File: src/rtl/clk_div_prog_pkg.sv
// Shared helpers for the programmable clock divider: ratio clamping and high-time math.
package clk_div_pkg;

  localparam logic [31:0] MIN_DIV = 32'd2;

  function automatic logic [31:0] clamp_div(input logic [31:0] value);
    return (value < MIN_DIV) ? MIN_DIV : value;
  endfunction

  // ceil(N/2): odd ratios spend the extra cycle high
  function automatic logic [31:0] high_time(input logic [31:0] n);
    return (n + 32'd1) >> 1;
  endfunction

endpackage

File: src/rtl/clk_div_prog.sv
// Runtime-programmable integer clock divider: square wave on out, period-start strobe on tick.
// New ratios are staged in a shadow register and only take effect at a period boundary.
module clk_div_prog
  import clk_div_pkg::*;
#(
  parameter int CNT_W       = 8,
  parameter int DEFAULT_DIV = 4
) (
  input  logic             clk,
  input  logic             rst,
  input  logic             en,
  input  logic [CNT_W-1:0] div_val,
  input  logic             div_load,
  output logic             out,
  output logic             tick,
  output logic [CNT_W-1:0] div_act,
  output logic             pending
);

  logic [CNT_W-1:0] cnt_q, act_q, shadow_q;
  logic             out_q, tick_q, pend_q;

  logic [CNT_W-1:0] cnt_d, act_d, load_n, new_n;
  logic             wrap, apply, out_d;

  assign load_n = CNT_W'(clamp_div(32'(div_val)));

  always_comb begin
    wrap  = (cnt_q == act_q - CNT_W'(1));
    cnt_d = wrap ? '0 : cnt_q + CNT_W'(1);
    // a load arriving on the wrap edge bypasses the shadow and applies at once
    new_n = div_load ? load_n : shadow_q;
    apply = en && wrap && (pend_q || div_load);
    act_d = apply ? new_n : act_q;
    // duty is judged against the ratio governing the period cnt_d belongs to
    out_d = (32'(cnt_d) < high_time(32'(act_d)));
  end

  always_ff @(posedge clk or posedge rst) begin
    if (rst) begin
      cnt_q    <= CNT_W'(DEFAULT_DIV - 1);
      act_q    <= CNT_W'(DEFAULT_DIV);
      shadow_q <= CNT_W'(DEFAULT_DIV);
      out_q    <= 1'b0;
      tick_q   <= 1'b0;
      pend_q   <= 1'b0;
    end else begin
      if (div_load) shadow_q <= load_n;
      if (apply)         pend_q <= 1'b0;
      else if (div_load) pend_q <= 1'b1;
      if (en) begin
        cnt_q  <= cnt_d;
        act_q  <= act_d;
        out_q  <= out_d;
        tick_q <= wrap;
      end else begin
        tick_q <= 1'b0;
      end
    end
  end

  assign out     = out_q;
  assign tick    = tick_q;
  assign div_act = act_q;
  assign pending = pend_q;

endmodule

File: config.mk
export PLATFORM = ihp-sg13g2
export DESIGN_NAME = clk_div_prog
export DESIGN_NICKNAME = d
export VERILOG_FILES = /design/src/rtl/clk_div_prog_pkg.sv /design/src/rtl/clk_div_prog.sv
export SDC_FILE = /design/constraint.sdc
export NUM_CORES = 1
export LEC_CHECK = 0
export BUFFER_PORTS_ARGS = -buffer_cell sg13g2_buf_4
export CORE_AREA = 18 18 94 97
export CTS_CLUSTER_DIAMETER = 120
export DETAILED_ROUTE_END_ITERATION = 6
export DIE_AREA = 0 0 112 115
export PLACE_DENSITY = 0.79
export SETUP_SLACK_MARGIN = 0.4
export SYNTH_ARGS = -nofsm -noshare
export SYNTH_HDL_FRONTEND = slang
export SYNTH_SLANG_ARGS = --single-unit
File: constraint.sdc
create_clock -name clk -period 6.44 [get_ports clk]
set_clock_uncertainty 0.15 [all_clocks]
set_input_delay 0.644 -clock clk [delete_from_list [all_inputs] [get_ports clk]]
set_output_delay 0.644 -clock clk [all_outputs]
set_load 0.02 [all_outputs]
After elaboration in Yosys (flattened, before gate mapping)
Index checks and enable logic that the tools add are counted.
- word-level logic and storage cells: 23
- bits in read-only memories: 0
- bits in latches: 0
- memories: 0
- bits in writable memories: 0
- register bits after elaboration: 27
- bitwise operators: 0
- reduce and logical (&&, ||, !) cells: 4
- multiplexer cells: 7
- eq/ne operators: 1
- order comparisons: 2
- add/sub/neg operators: 3
- divide/modulo/power cells: 0
- shift-type cells: 0
- multipliers: 0
- operator list (cell ; count):
    two-way mux 8 bit ; 4
    adder 8 x 1 -> 9 bit (second input constant) ; 1
    adder 8 x 1 -> 8 bit (second input constant) ; 1
    equality test 8 bit ; 1
    less-than comparator 8 x 2 -> 1 bit (second input constant) ; 1
    less-than comparator 8 bit ; 1
    subtractor 8 x 1 -> 8 bit (second input constant) ; 1
    two-way mux 1 bit ; 3
    logical AND 1 bit ; 2
    nonzero test 2 bit ; 1
    logical OR 1 bit ; 1

Longest topological paths before layout
Gate-level depths: netlist of the first run.
- depth after elaboration: 7
- mapped depth: 15
- gate-level depth less buffers: 13

Worst setup path after synthesis of the first run
OpenSTA, ideal clock, no wires.
- path type: reg-to-reg
- start point: register act_q[1], in the netlist div_act[1]
- end point: register out_q, in the netlist out
- setup slack: 4.209 ns
- library setup time: 0.126 ns
- arrival time: 1.955 ns
- required time: 6.164 ns
- stages on the path, launching flop included: 12
- path through: dfrbpq_1 -> or2_1 -> nor4_2 -> o21ai_1 -> a221oi_1 -> nand3_1 -> buf_4 -> mux2_2 -> nand4_1 -> or3_2 -> and3_1 -> a22oi_1
- word-level cells in the longest chain between the ends: 7
- elaborated cells between the ends (all ways): 8
- those cells by class: 2 x add/sub; 1 x order compare; 1 x eq/ne; 2 x mux; 2 x reduce/logical
- ends and longest elaborated chain (element ; RTL line ; source):
    start, declared ; clk_div_prog.sv:20 ; logic [CNT_W-1:0] cnt_q, act_q, shadow_q;
    start signal, assigned ; clk_div_prog.sv:42 ; act_q <= CNT_W'(DEFAULT_DIV);
    start signal, assigned ; clk_div_prog.sv:53 ; act_q <= act_d;
    subtractor 8 x 1 -> 8 bit ; clk_div_prog.sv:29 ; wrap = (cnt_q == act_q - CNT_W'(1));
    equality test 8 bit ; clk_div_prog.sv:29 ;
    logical AND 1 bit (2 in series) ; clk_div_prog.sv:33 ; apply = en && wrap && (pend_q || div_load);
    two-way mux 8 bit ; clk_div_prog.sv:34 ; act_d = apply ? new_n : act_q;
    adder 8 x 1 -> 9 bit ; clk_div_prog_pkg.sv:12 ; return (n + 32'd1) >> 1;
    less-than comparator 8 bit (*) ; clk_div_prog.sv:36 ; out_d = (32'(cnt_d) < high_time(32'(act_d)));
    end signal, assigned ; clk_div_prog.sv:54 ; out_q <= out_d;
    end, declared ; clk_div_prog.sv:21 ; logic out_q, tick_q, pend_q;
Mark *: on every way between the ends. The rest lies on a longest branch, timed or not.
A chain may end at the register's enable or synchronous reset.

Worst setup path after layout of the first run
Ends and elaborated chain as after synthesis.

==> results of run 1 <==
==> per-layer routing <==
metal | routed length, µm | track usage | vias up
Metal4 | 204 | 0 | 0
Metal5 | 0 | 0 | -
Metal3 | 2497 | 0.09986 | 46
Metal2 | 3092 | 0.1790 | 714
Metal1 | - | - | 858
==> cells in the mapped netlist, types with 5 or more instances <==
cell type / instances
a21o_1: 8
a21oi_1: 14
a221oi_1: 7
a22oi_1: 8
dfrbpq_1: 27
inv_1: 13
mux2_1: 6
mux2_2: 6
nand2_1: 14
nand2b_1: 7
nand3_1: 10
nor2_1: 18
nor2b_1: 7
nor3_1: 12
o21ai_1: 18
or2_1: 5
xnor2_1: 7
xor2_1: 5
==> placed cells by master (no fill, tap or decap) <==
cell / Yosys / routed
nor4_1: 2 / 2
or3_2: 1 / 1
a21oi_1: 14 / 14
a221oi_1: 7 / 7
nor2b_1: 7 / 7
mux2_1: 6 / 6
buf_1: 2 / 11
o21ai_1: 18 / 18
nand3b_1: 1 / 1
xnor2_1: 7 / 7
and2_1: 4 / 4
nor3_1: 12 / 12
nor4_2: 1 / 1
buf_4: 4 / 27
inv_1: 13 / 14
nand4_1: 2 / 2
xor2_1: 5 / 5
nor2b_2: 1 / 1
inv_2: 2 / 2
and4_2: 1 / 1
a22oi_1: 8 / 8
nand2b_1: 7 / 7
nand3_1: 10 / 10
mux2_2: 6 / 6
nor2_2: 1 / 1
nor2_1: 18 / 18
or2_1: 5 / 5
and3_1: 3 / 3
nand2_1: 14 / 14
a21o_1: 8 / 8
dfrbpq_1: 27 / 27
==> worst max-delay path, cell delays in order, from the launching register on <==
cell and delay, ns:
dfrbpq_1 0.25, nor2_2 0.11, buf_1 0.16, and4_2 0.21
a221oi_1 0.04, a221oi_1 0.29, nand3_1 0.36, buf_1 0.20
mux2_2 0.21, nand4_1 0.26, or3_2 0.23, and3_1 0.09
a22oi_1 0.07
==> path summary, 6_finish.rpt <==
| path | end | slack (ns) | depth (start not counted) |
|---|---|---|---|
| min reg2reg | out$_DFFE_PP0P_ | 0.16 | 2 |
| max reg2reg | out$_DFFE_PP0P_ | 3.67 | 12 |
| min in group asynchronous | div_act[6]$_DFFE_PP0P_ | 0.61 | 2 |
| max in group asynchronous | div_act[3]$_DFFE_PP0P_ | 5.00 | 4 |
| max | out$_DFFE_PP0P_ | 3.67 | 12 |
| min | out$_DFFE_PP0P_ | 0.16 | 2 |
==> area by class of cell <==
type,count,area [µm²]
fill,294,2018
multi-input combinational,169,1794
sequential,27,1323
timing repair buffer,33,399.2
inverter,15,85.28
clock buffer,5,72.58
clock inverter,1,5.443
==> registers in the layout, indices dropped and copies added, names as in the netlist <==
name / flops
cnt_q: 8
div_act: 8
shadow_q: 8
out: 1
pending: 1
tick: 1
==> cell families after synthesis <==
logic type / Yosys count / synth area share
AND/OR/NAND/NOR: 90 / 0.2424
AO/OA/AOI/OAI: 55 / 0.1735
flip-flops: 27 / 0.3954
buffers and inverters: 24 / 0.06834
XOR/XNOR: 12 / 0.05207
multiplexers: 12 / 0.06834
==> power groups by stage <==
stage / clock network [mW] / logic, mW / registers (mW)
after floorplan: 0 / 0.205 / 0.333
after global placement: 0 / 0.269 / 0.337
after detailed placement: 0 / 0.272 / 0.337
after CTS: 0.0669 / 0.274 / 0.334
after global routing: 0.0726 / 0.301 / 0.340
final: 0.0643 / 0.275 / 0.333
==> metrics by stage <==
stage	power (mW)	instance area [µm²]
global placement	0.6055	3602
CTS	0.6744	3680
finish	0.6720	3680
floorplan	0.5381	3346
global route	0.7135	3680
detailed placement	0.6086	3602
==> results.txt, run 1 <==
The flow ran to the end, and the final reports show no timing, DRC or antenna violations. For this block, the routed nets add up to 5794 µm of wire. The synthesized instance count came out at 220. The floorplan step set the die height to 115 µm. The cell total after placement came out at 244.

The combined area of all synthesized cells came out at 3346 µm². The clock sink count is 27. CTS placed an instance of buf_4 at the clock tree root. Setup total negative slack on the finished layout was measured at 0 ns. The worst slack on hold paths is 0.1621 ns. In this run the worst path has a maximum fanout of 7.

The switching power share of the total is 0.3308. The total global-route track usage came out at 0.06689. The worst reg2reg path startpoint is div_act[1]$_DFFE_PP0P_. The normalized max-slew margin is 0.8385. The main flop type after synthesis is dfrbpq_1.

The shortest period the worst path allows is 2.771 ns. 23 I/O pins were placed. The routed length per placed instance came out at 23.18 µm. The pre-CTS setup slack came out at 3.707 ns. The clock share of power came out at 0.096. The synthesized net count is 232. The number of levels the H-tree was split into came out at 2. The final weighted congestion in routability-driven placement came out at 0.4675. The worst hold path belongs to the class reg -> reg.

Using the TritonRoute via totals, the vias-per-cell ratio works out to 6.472. The cell internal power dissipation came out at 0.4495 mW. The slew at the pin with the worst max-slew slack is 0.4050 ns. The number of global-route vias before repair came out at 1620. The layout-stage area growth over the synthesis result is 9.978%.

The share of total power dissipated in sequential elements is 0.496. The final-report hold violation count is 0. The pin count of the biggest net entering global routing is 9. The critical path starts at div_act[1]$_DFFE_PP0P_. The total via count after detailed routing came out at 1618. The number of instances resized during post-cts repair is 0. The share of the Yosys chip area taken by registers is 0.3954. The max-slew violation count came out at 0. The max-fanout violation count is 0. Counting along the longest clock path gives a buffer depth of 2.

For the worst setup path, the data required time is 6.36 ns. The first global-routing pass estimated 9590 µm of wire. For this run the aggregate overflow at the end of global routing stands at 0. The number of endpoints failing setup at the final stage came out at 0. In this run the tool buffered the top-level ports with 22 buffer cells. The number of placement rows came out at 20. By area the synthesized netlist is led by dfrbpq_1 (40%), o21ai_1 (4.9%), nor2_1 (3.9%). The library cell occupying the most area in the post-synthesis netlist is dfrbpq_1. The die outline area came out at 12880 µm². The buffer count from post-CTS setup fixing came out at 0. After clock tree synthesis, the clock-pin slew on the worst setup and hold paths is 0.05 ns. After the first detailed-routing iteration, the DRC count stood at 119.

The number of hold buffers added after CTS came out at 0. The combinational fraction of design power came out at 0.408. The antenna cell count came out at 0. The analysis attributes to cell leakage a power of 146.2 nW. Dividing the synthesized area by the synthesized cell count gives 15.21 µm². The worst path meets setup with 3.669 ns of slack. The final cell count without fillers is 250. The post-route fraction of the period consumed by the critical path came out at 0.4303.

The number of buffers created by CTS is 5. The register bit count reported by yosys is 27. The share of synthesized area in the top cell type comes to 0.3954. The final core area utilization came out at 0.6459.

The latest clock arrival within the worst-skew pair came out at 0.20 ns. The total DRC errors in the routed layout is 0. In this run, distinct cell masters in the synthesized netlist total 32. For this configuration, the core starts out at a cell density of 0.5873.

The power per cell area is 182.6 nW/µm². The floorplan step defined a core boundary enclosing 5697 µm². The peak supply drop is 0.001032 V. The number of antenna violations at the first check in global routing was 0.

The final antenna-violating net count came out at 0. The final net count is 263. For the worst setup path, the data arrival time is 2.69 ns. The post-detailed-placement half-perimeter wirelength is 4599 µm. The die span in x is 112 µm. The CTS tree is built. The detailed-routing iteration count for the pre-antenna-repair pass is 4. Setup repair after global routing left no endpoint under its margin.

The count of warnings emitted by yosys is 1. STA classifies the critical path endpoint as a flop. The critical path is of the reg -> reg type. The number of violations of the max-capacitance limit is 0.

The reported net switching power is 0.2223 mW. For this run, the top clock speed supported by timing is 360.8 MHz. The flow inserted 0 tap cells.

STA classifies the critical path startpoint as a flop. The startpoint identified for the worst hold timing path is out$_DFFE_PP0P_. The fraction of layout instances using a drive strength above 1 is 0.1600.
Power figures use the tool's default switching activity.
==> run 2: changes to the inputs <==
- CORE_AREA: 18 18 94 97 -> 18 18 99 102
- DIE_AREA: 0 0 112 115 -> 0 0 117 120
- PLACE_DENSITY: 0.79 -> 0.74
- clock period: 6.44 -> 2.5 ns (I/O delays scaled with it)
==> run 2 against run 1 <==
  * Clock power increased to 2.9 times the previous value
  * Flip-flop and latch count unchanged
  * Worst hold slack got worse by 0.056 ns
  * Highest routed layer unchanged
==> results.txt, run 2 (synthesis results as in run 1) <==
The height of the die came out at 120 µm. STA classifies the critical path endpoint as a flop. The total global-route track usage is 0.06182. The slew at the pin with the worst max-slew slack came out at 0.2503 ns. The number of cells on the worst hold path is 2. The finished cells cover 3955 µm².

The number of global-route vias before repair came to 1689. The number of buffers created by CTS came out at 5. The post-route fraction of the period consumed by the critical path came out at 0.8411. The post-detailed-placement half-perimeter wirelength is 4611 µm.

Counting stages on the worst path, the most repeated cell is a221oi_1. Together, buffers and inverters on the worst path number 3. The critical path is of the reg -> reg type. In this run, the number of DRC markers left after iteration 0 of detailed routing was 92. The number of placement rows came out at 21. The run finished with clean final reports. The final core area utilization is 0.6179.

The end point of the worst hold path is shadow_q[6]$_DFF_PP0_. Dividing the detail-routed wire length by the instance count gives 22.95 µm. For this run, the post-layout net count is 289.

The fraction of layout instances using a drive strength above 1 came out at 0.2194. The clock edge transition at the registers on the reported setup and hold paths came out at 0.06 ns. STA classifies the critical path startpoint as a flop. The final-report hold violation count came out at 0. The static leakage came out at 176.2 nW. The total I/O pin count came out at 23. The mean number of vias per cell is 6.281. The fill cell total of the finished layout is 335. The design received a total of 0 well taps at floorplan. The final antenna-violating net count is 0. The routed wire length is 6380 µm. The required time of the critical path is 2.43 ns. The area of the multi-input gates is 1822 µm². IR analysis of the VDD net gives a maximum drop of 0.003446 V. Setup repair after global routing could not meet its margin everywhere. The largest fanout on the critical path came out at 4.

The maximum number of buffers from clock root to sink came out at 2. The accumulated negative setup slack came out at 0 ns. In this run the most critical hold path is launched from div_val[6]. The core area came out at 6401 µm². The aggregate global routing overflow is 0. The path class of the lowest-slack min-delay path is in -> reg. In this run the tightest slew margin relative to its limit is 0.9002. The number of violations of the max-capacitance limit is 0. The critical path data arrival time is 2.03 ns. Walking the worst path, the cells encountered are xnor2_1, nand3_1, a21o_1, a221oi_1, buf_1, buf_2, buf_2, nand3_1, a221oi_1, a21o_1, o21ai_1, a221oi_1, nand2b_1, a22oi_1. The endpoint identified for the worst register-to-register timing path is out$_DFFE_PP0P_.

Across all hold checks on the routed design, the worst slack comes to 0.1058 ns. The total power consumption of the routed design is 1.828 mW. The count of buffers from port buffering came out at 22. The reg2reg setup slack came out at 0.40 ns. Setup slack on the critical path of the routed design comes to 0.3973 ns. The max-slew violation count came out at 0.

Leaving out fill and tap cells, the most frequent cells in the layout are buf_4 (30), buf_1 (30), dfrbpq_1 (20). The floorplan step set the die width to 117 µm. The cell area reported after detailed placement came out at 3623 µm².

The first-pass GRT wire length is 9871 µm. The total DRC errors in the routed layout is 0. The CTS tree is built.

The antenna cell count came out at 0. The final cell count without fillers came out at 278. The initial core utilization came out at 0.5227.

The shortest period the worst path allows came out at 2.103 ns. The die outline area came out at 14040 µm². The pre-CTS setup slack came out at 0.1319 ns. The max-fanout violation count came out at 0. The power per cell area came out at 462.1 nW/µm². In this run the clock root is driven by a buf_4. In this run the critical register-to-register path is launched from div_act[7]$_DFFE_PP0P_. The pre-antenna-repair detailed-routing pass consisted of 4 iterations. Including well taps, the total number of placed cells is 246.

The maximum single-stage delay on the critical path is 0.21 ns. The clock sink count came out at 27. The critical path's top delay family is compound AO/OA/AOI/OAI gates.

The pin count of the biggest net entering global routing came out at 9. The sequential cells in the finished layout cover a total of 1335 µm². The layout-stage area growth over the synthesis result came out at 18.22%. The total via count after detailed routing is 1746.

The number of levels the H-tree was split into is 2. The number of endpoints failing setup at the final stage is 0. The number of antenna violations at the first check in global routing is 0. The highest attainable clock frequency came out at 475.6 MHz. The logic depth of the worst register-to-register path came out at 14.

The final weighted congestion in routability-driven placement is 0.4675. The latest clock arrival within the worst-skew pair came out at 0.20 ns. The master of the slowest instance on the critical path is dfrbpq_2.
[run 2: changes by cell type in the layout (fill, tap and decap cells not counted), sizes merged]
cell,delta
buf,+28
[run 2: power breakdown]
part | internal (mW) | total [mW] | switching, mW
combinational | 0.377 | 0.780 | 0.403
sequential | 0.755 | 0.863 | 0.108
clock | 0.0844 | 0.185 | 0.100
[run 2: worst max path at each step]
| stage | endpoint | slack (ns) | depth (start not counted) | from |
|---|---|---|---|---|
| after CTS | out$_DFFE_PP0P_ | 0.40 | 13 | div_act[7]$_DFFE_PP0P_ |
| final | out$_DFFE_PP0P_ | 0.40 | 14 | div_act[7]$_DFFE_PP0P_ |
| after detailed placement | out$_DFFE_PP0P_ | 0.13 | 11 | div_act[1]$_DFFE_PP0P_ |
| after global routing | out$_DFFE_PP0P_ | 0.26 | 12 | div_act[7]$_DFFE_PP0P_ |
| after global placement | out$_DFFE_PP0P_ | 0.27 | 10 | div_act[1]$_DFFE_PP0P_ |
| after floorplan | out$_DFFE_PP0P_ | 0.34 | 11 | div_act[7]$_DFFE_PP0P_ |
[run 2: per-layer routing]
layer	up-vias	wire, µm	track usage
Metal5	-	0	0
Metal2	787	3447	0.1629
Metal1	913	-	-
Metal4	0	215	0
Metal3	46	2717	0.09433
[run 2: worst reg2reg max path, stage delays in order, from the launching register on]
cell,delay [ns]
dfrbpq_2,0.21
xnor2_1,0.15
nand3_1,0.12
a21o_1,0.14
a221oi_1,0.21
buf_1,0.12
buf_2,0.09
buf_2,0.09
nand3_1,0.07
a221oi_1,0.14
a21o_1,0.14
o21ai_1,0.05
a221oi_1,0.15
nand2b_1,0.11
a22oi_1,0.05
[run 2: what timing repair did]
action                     CTS  global route
gates cloned                 0             0
setup buffers                8            16
hold buffers                 0             0
pin swaps                    6            10
resized for setup            7             8
setup endpoints to repair    1             1
[run 2: layout make-up]
type                            instances  area share
Clock buffer                            7     0.02202
Clock inverter                          1    0.001376
Inverter                               15     0.02156
Multi-Input combinational cell        169      0.4606
Sequential cell                        27      0.3376
Timing Repair Buffer                   59      0.1569
==> run 3: changes to the inputs <==
- clock period: 2.5 -> 1.8 ns (I/O delays scaled with it)
==> run 3 against run 2 <==
  * Critical path type unchanged
  * Clock power is 36% higher
  * Register-to-register slack worse by 0.71 ns
  * The flow now finishes with violations (negative setup slack)
  * Worst hold slack worse by 0.055 ns
  * Cell area is 14% higher
  * Maximum frequency is 0.33% lower
  * Power is 55% higher
  * Setup slack worse by 0.71 ns
  * Non-clock buffer count is 51 higher
==> results.txt, run 3 (synthesis results as in run 1) <==
The number of buffers created by CTS is 5. The checks that failed: negative setup slack. The floorplan has 21 rows. The number of hold buffers added after CTS is 0. The first-pass GRT wire length came out at 11560 µm. The total power consumption of the routed design came out at 2.838 mW. The maximum number of buffers from clock root to sink is 2. The initial core utilization came out at 0.5227. The final weighted congestion in routability-driven placement is 0.5032.

The total I/O pin count came out at 23. The critical register-to-register path endpoint is out$_DFFE_PP0P_. The max-fanout violation count is 0. The fraction of layout instances using a drive strength above 1 came out at 0.2158. The post-route fraction of the period consumed by the critical path is 1.172. The height of the die is 120 µm. The path class of the lowest-slack min-delay path is in -> reg.

The clock drives 27 sinks. After layout, the worst setup slack is -0.3097 ns. Setup repair after global routing could not meet its margin everywhere. The start point of the worst hold path is div_val[6]. The die outline area is 14040 µm².

The static leakage came out at 152.8 nW. The critical path data arrival time is 2.04 ns. The number of global-route vias before repair is 1919. The count of buffers from port buffering came out at 22. The detailed-routing iteration count for the pre-antenna-repair pass came out at 4. The max-slew violation count was 0. For flop-to-flop paths, the worst setup slack is -0.31 ns. The most common library cell in the layout ignoring fill and taps is buf_1. Along the worst hold path, the cell count comes to 2.

The run finished, with violations left. In the layout the commonest cells are buf_1 (72), buf_4 (28), dfrbpq_1 (23). The number of endpoints failing setup at the final stage is 6. The critical path is of the reg -> reg type. The flip-flop and latch area came out at 1330 µm². The routed length per placed instance came out at 21.85 µm. STA puts the critical path data required time at 1.73 ns.

The amount of wire on Metal4 after detailed routing came out at 251 µm. For the pin with the worst max-slew slack, the measured transition is 0.2682 ns. The post-detailed-placement half-perimeter wirelength is 5489 µm. The final net count came out at 340.

The normalized max-slew margin is 0.8930. The tool flagged a number of max-cap violations equal to 0. The multi-input combinational cells in the finished layout cover a total of 1834 µm². After detailed routing, the total wire length is 7190 µm. The cell total after placement came out at 306. The worst register-to-register path has a depth of 13. The worst setup path is captured at a flop. The clock tree root driver cell is buf_4. The starting DRC count in detailed routing is 151. The post-route Metal2 wirelength came out at 4045 µm. Based on the critical path, the design can be clocked at up to 474.0 MHz. The fill cell total of the finished layout is 302.

The aggregate global routing overflow came out at 0. The master of the slowest instance on the critical path is dfrbpq_2. The die span in x came out at 117 µm. The final route contains 1946 vias. TritonCTS built the clock tree. The number of antenna diodes in the final layout is 0. For hold timing, the worst endpoint is shadow_q[6]$_DFF_PP0_. The maximum single-stage delay on the critical path came out at 0.20 ns.

The pin count of the biggest net entering global routing came out at 9. Clock latency on the worst-skew pair, taken at its later pin, is 0.20 ns. The number of antenna violations at the first check in global routing came out at 0. Using the TritonRoute via totals, the vias-per-cell ratio works out to 5.915. Clock-pin slew was measured on the worst setup and hold paths at 0.05 ns.

The number of levels the H-tree was split into is 2. The signal on the critical path passes through xnor2_1, nand3_1, a21o_1, a221oi_1, nand3_1, buf_8, mux2_2, nand4_1, buf_4, nor4_2, a221oi_1, nand2b_1, a22oi_1. The total DRC errors in the routed layout came out at 0. The worst reg2reg path startpoint is div_act[7]$_DFFE_PP0P_. The final antenna-violating net count came out at 0.

The peak supply drop is 0.007483 V. The final cell count without fillers came out at 329. The shortest period the worst path allows is 2.110 ns. The worst slack on hold paths came out at 0.05056 ns. The largest fanout on the critical path came out at 7. The startpoint type of the worst setup path is a flop. The number of tap cells added at floorplan is 0. The Metal3 wirelength from detailed routing is 2893 µm. The core region is 6401 µm². Compared with the post-synthesis result, the final layout area differs by 34.92%.

For this run, the total global-route usage over all layers was measured as 0.07343. The final-report hold violation count is 0. Dividing total power by cell area gives a power density of 628.7 nW/µm².
run 3: area by class of cell:
| type | count | area share |
|---|---|---|
| Clock buffer | 7 | 0.01929 |
| Sequential cell | 27 | 0.2946 |
| Multi-Input combinational cell | 169 | 0.4064 |
| Timing Repair Buffer | 110 | 0.2592 |
| Inverter | 15 | 0.01929 |
| Clock inverter | 1 | 0.001206 |
run 3: worst max-delay path by stage:
stage	from	cells past startpoint	slack [ns]	to
floorplan	div_act[7]$_DFFE_PP0P_	11	-0.36	out$_DFFE_PP0P_
detailed placement	cnt_q[7]$_DFFE_PP0P_	12	-0.31	out$_DFFE_PP0P_
finish	div_act[7]$_DFFE_PP0P_	13	-0.31	out$_DFFE_PP0P_
CTS	cnt_q[7]$_DFFE_PP0P_	13	-0.27	out$_DFFE_PP0P_
global placement	div_act[7]$_DFFE_PP0P_	12	-0.24	out$_DFFE_PP0P_
global route	cnt_q[7]$_DFFE_PP0P_	13	-0.47	out$_DFFE_PP0P_
run 3: power breakdown:
| group | total [mW] | switching, mW | internal, mW |
|---|---|---|---|
| sequential | 1.14 | 0.0999 | 1.04 |
| combinational | 1.44 | 0.707 | 0.736 |
| clock | 0.251 | 0.133 | 0.117 |
run 3: routing by layer:
layer	up-vias	GRT usage	part of all wire
Metal1	1018	-	-
Metal2	876	0.1999	0.56
Metal3	52	0.1067	0.40
Metal4	0	0.001047	0.035
Metal5	-	0	0
run 3: metrics by stage:
stage               cell area, µm²  setup TNS (ns)  setup WS [ns]  utilization
floorplan                     3404         -0.3577        -0.3577            -
global placement              4099         -0.3680        -0.2372       0.6403
detailed placement            4099         -0.6468        -0.3116       0.6403
CTS                           4318         -0.4408        -0.2661       0.6746
global route                  4514          -1.696        -0.4661       0.7052
finish                        4514         -0.6348        -0.3097       0.7052
run 3: repair_timing:
item	in CTS	in global routing
resized for setup	12	19
setup endpoints to repair	19	19
pin swaps	15	12
setup buffers	7	8
run 3: worst max-delay path, delay by kind of cell (launching register included):
family	cells	cell delay (ns)
flops	1	0.20
compound gates	4	0.46
mux	1	0.16
xor+xnor	1	0.14
simple gates	5	0.64
buf+inv	2	0.24
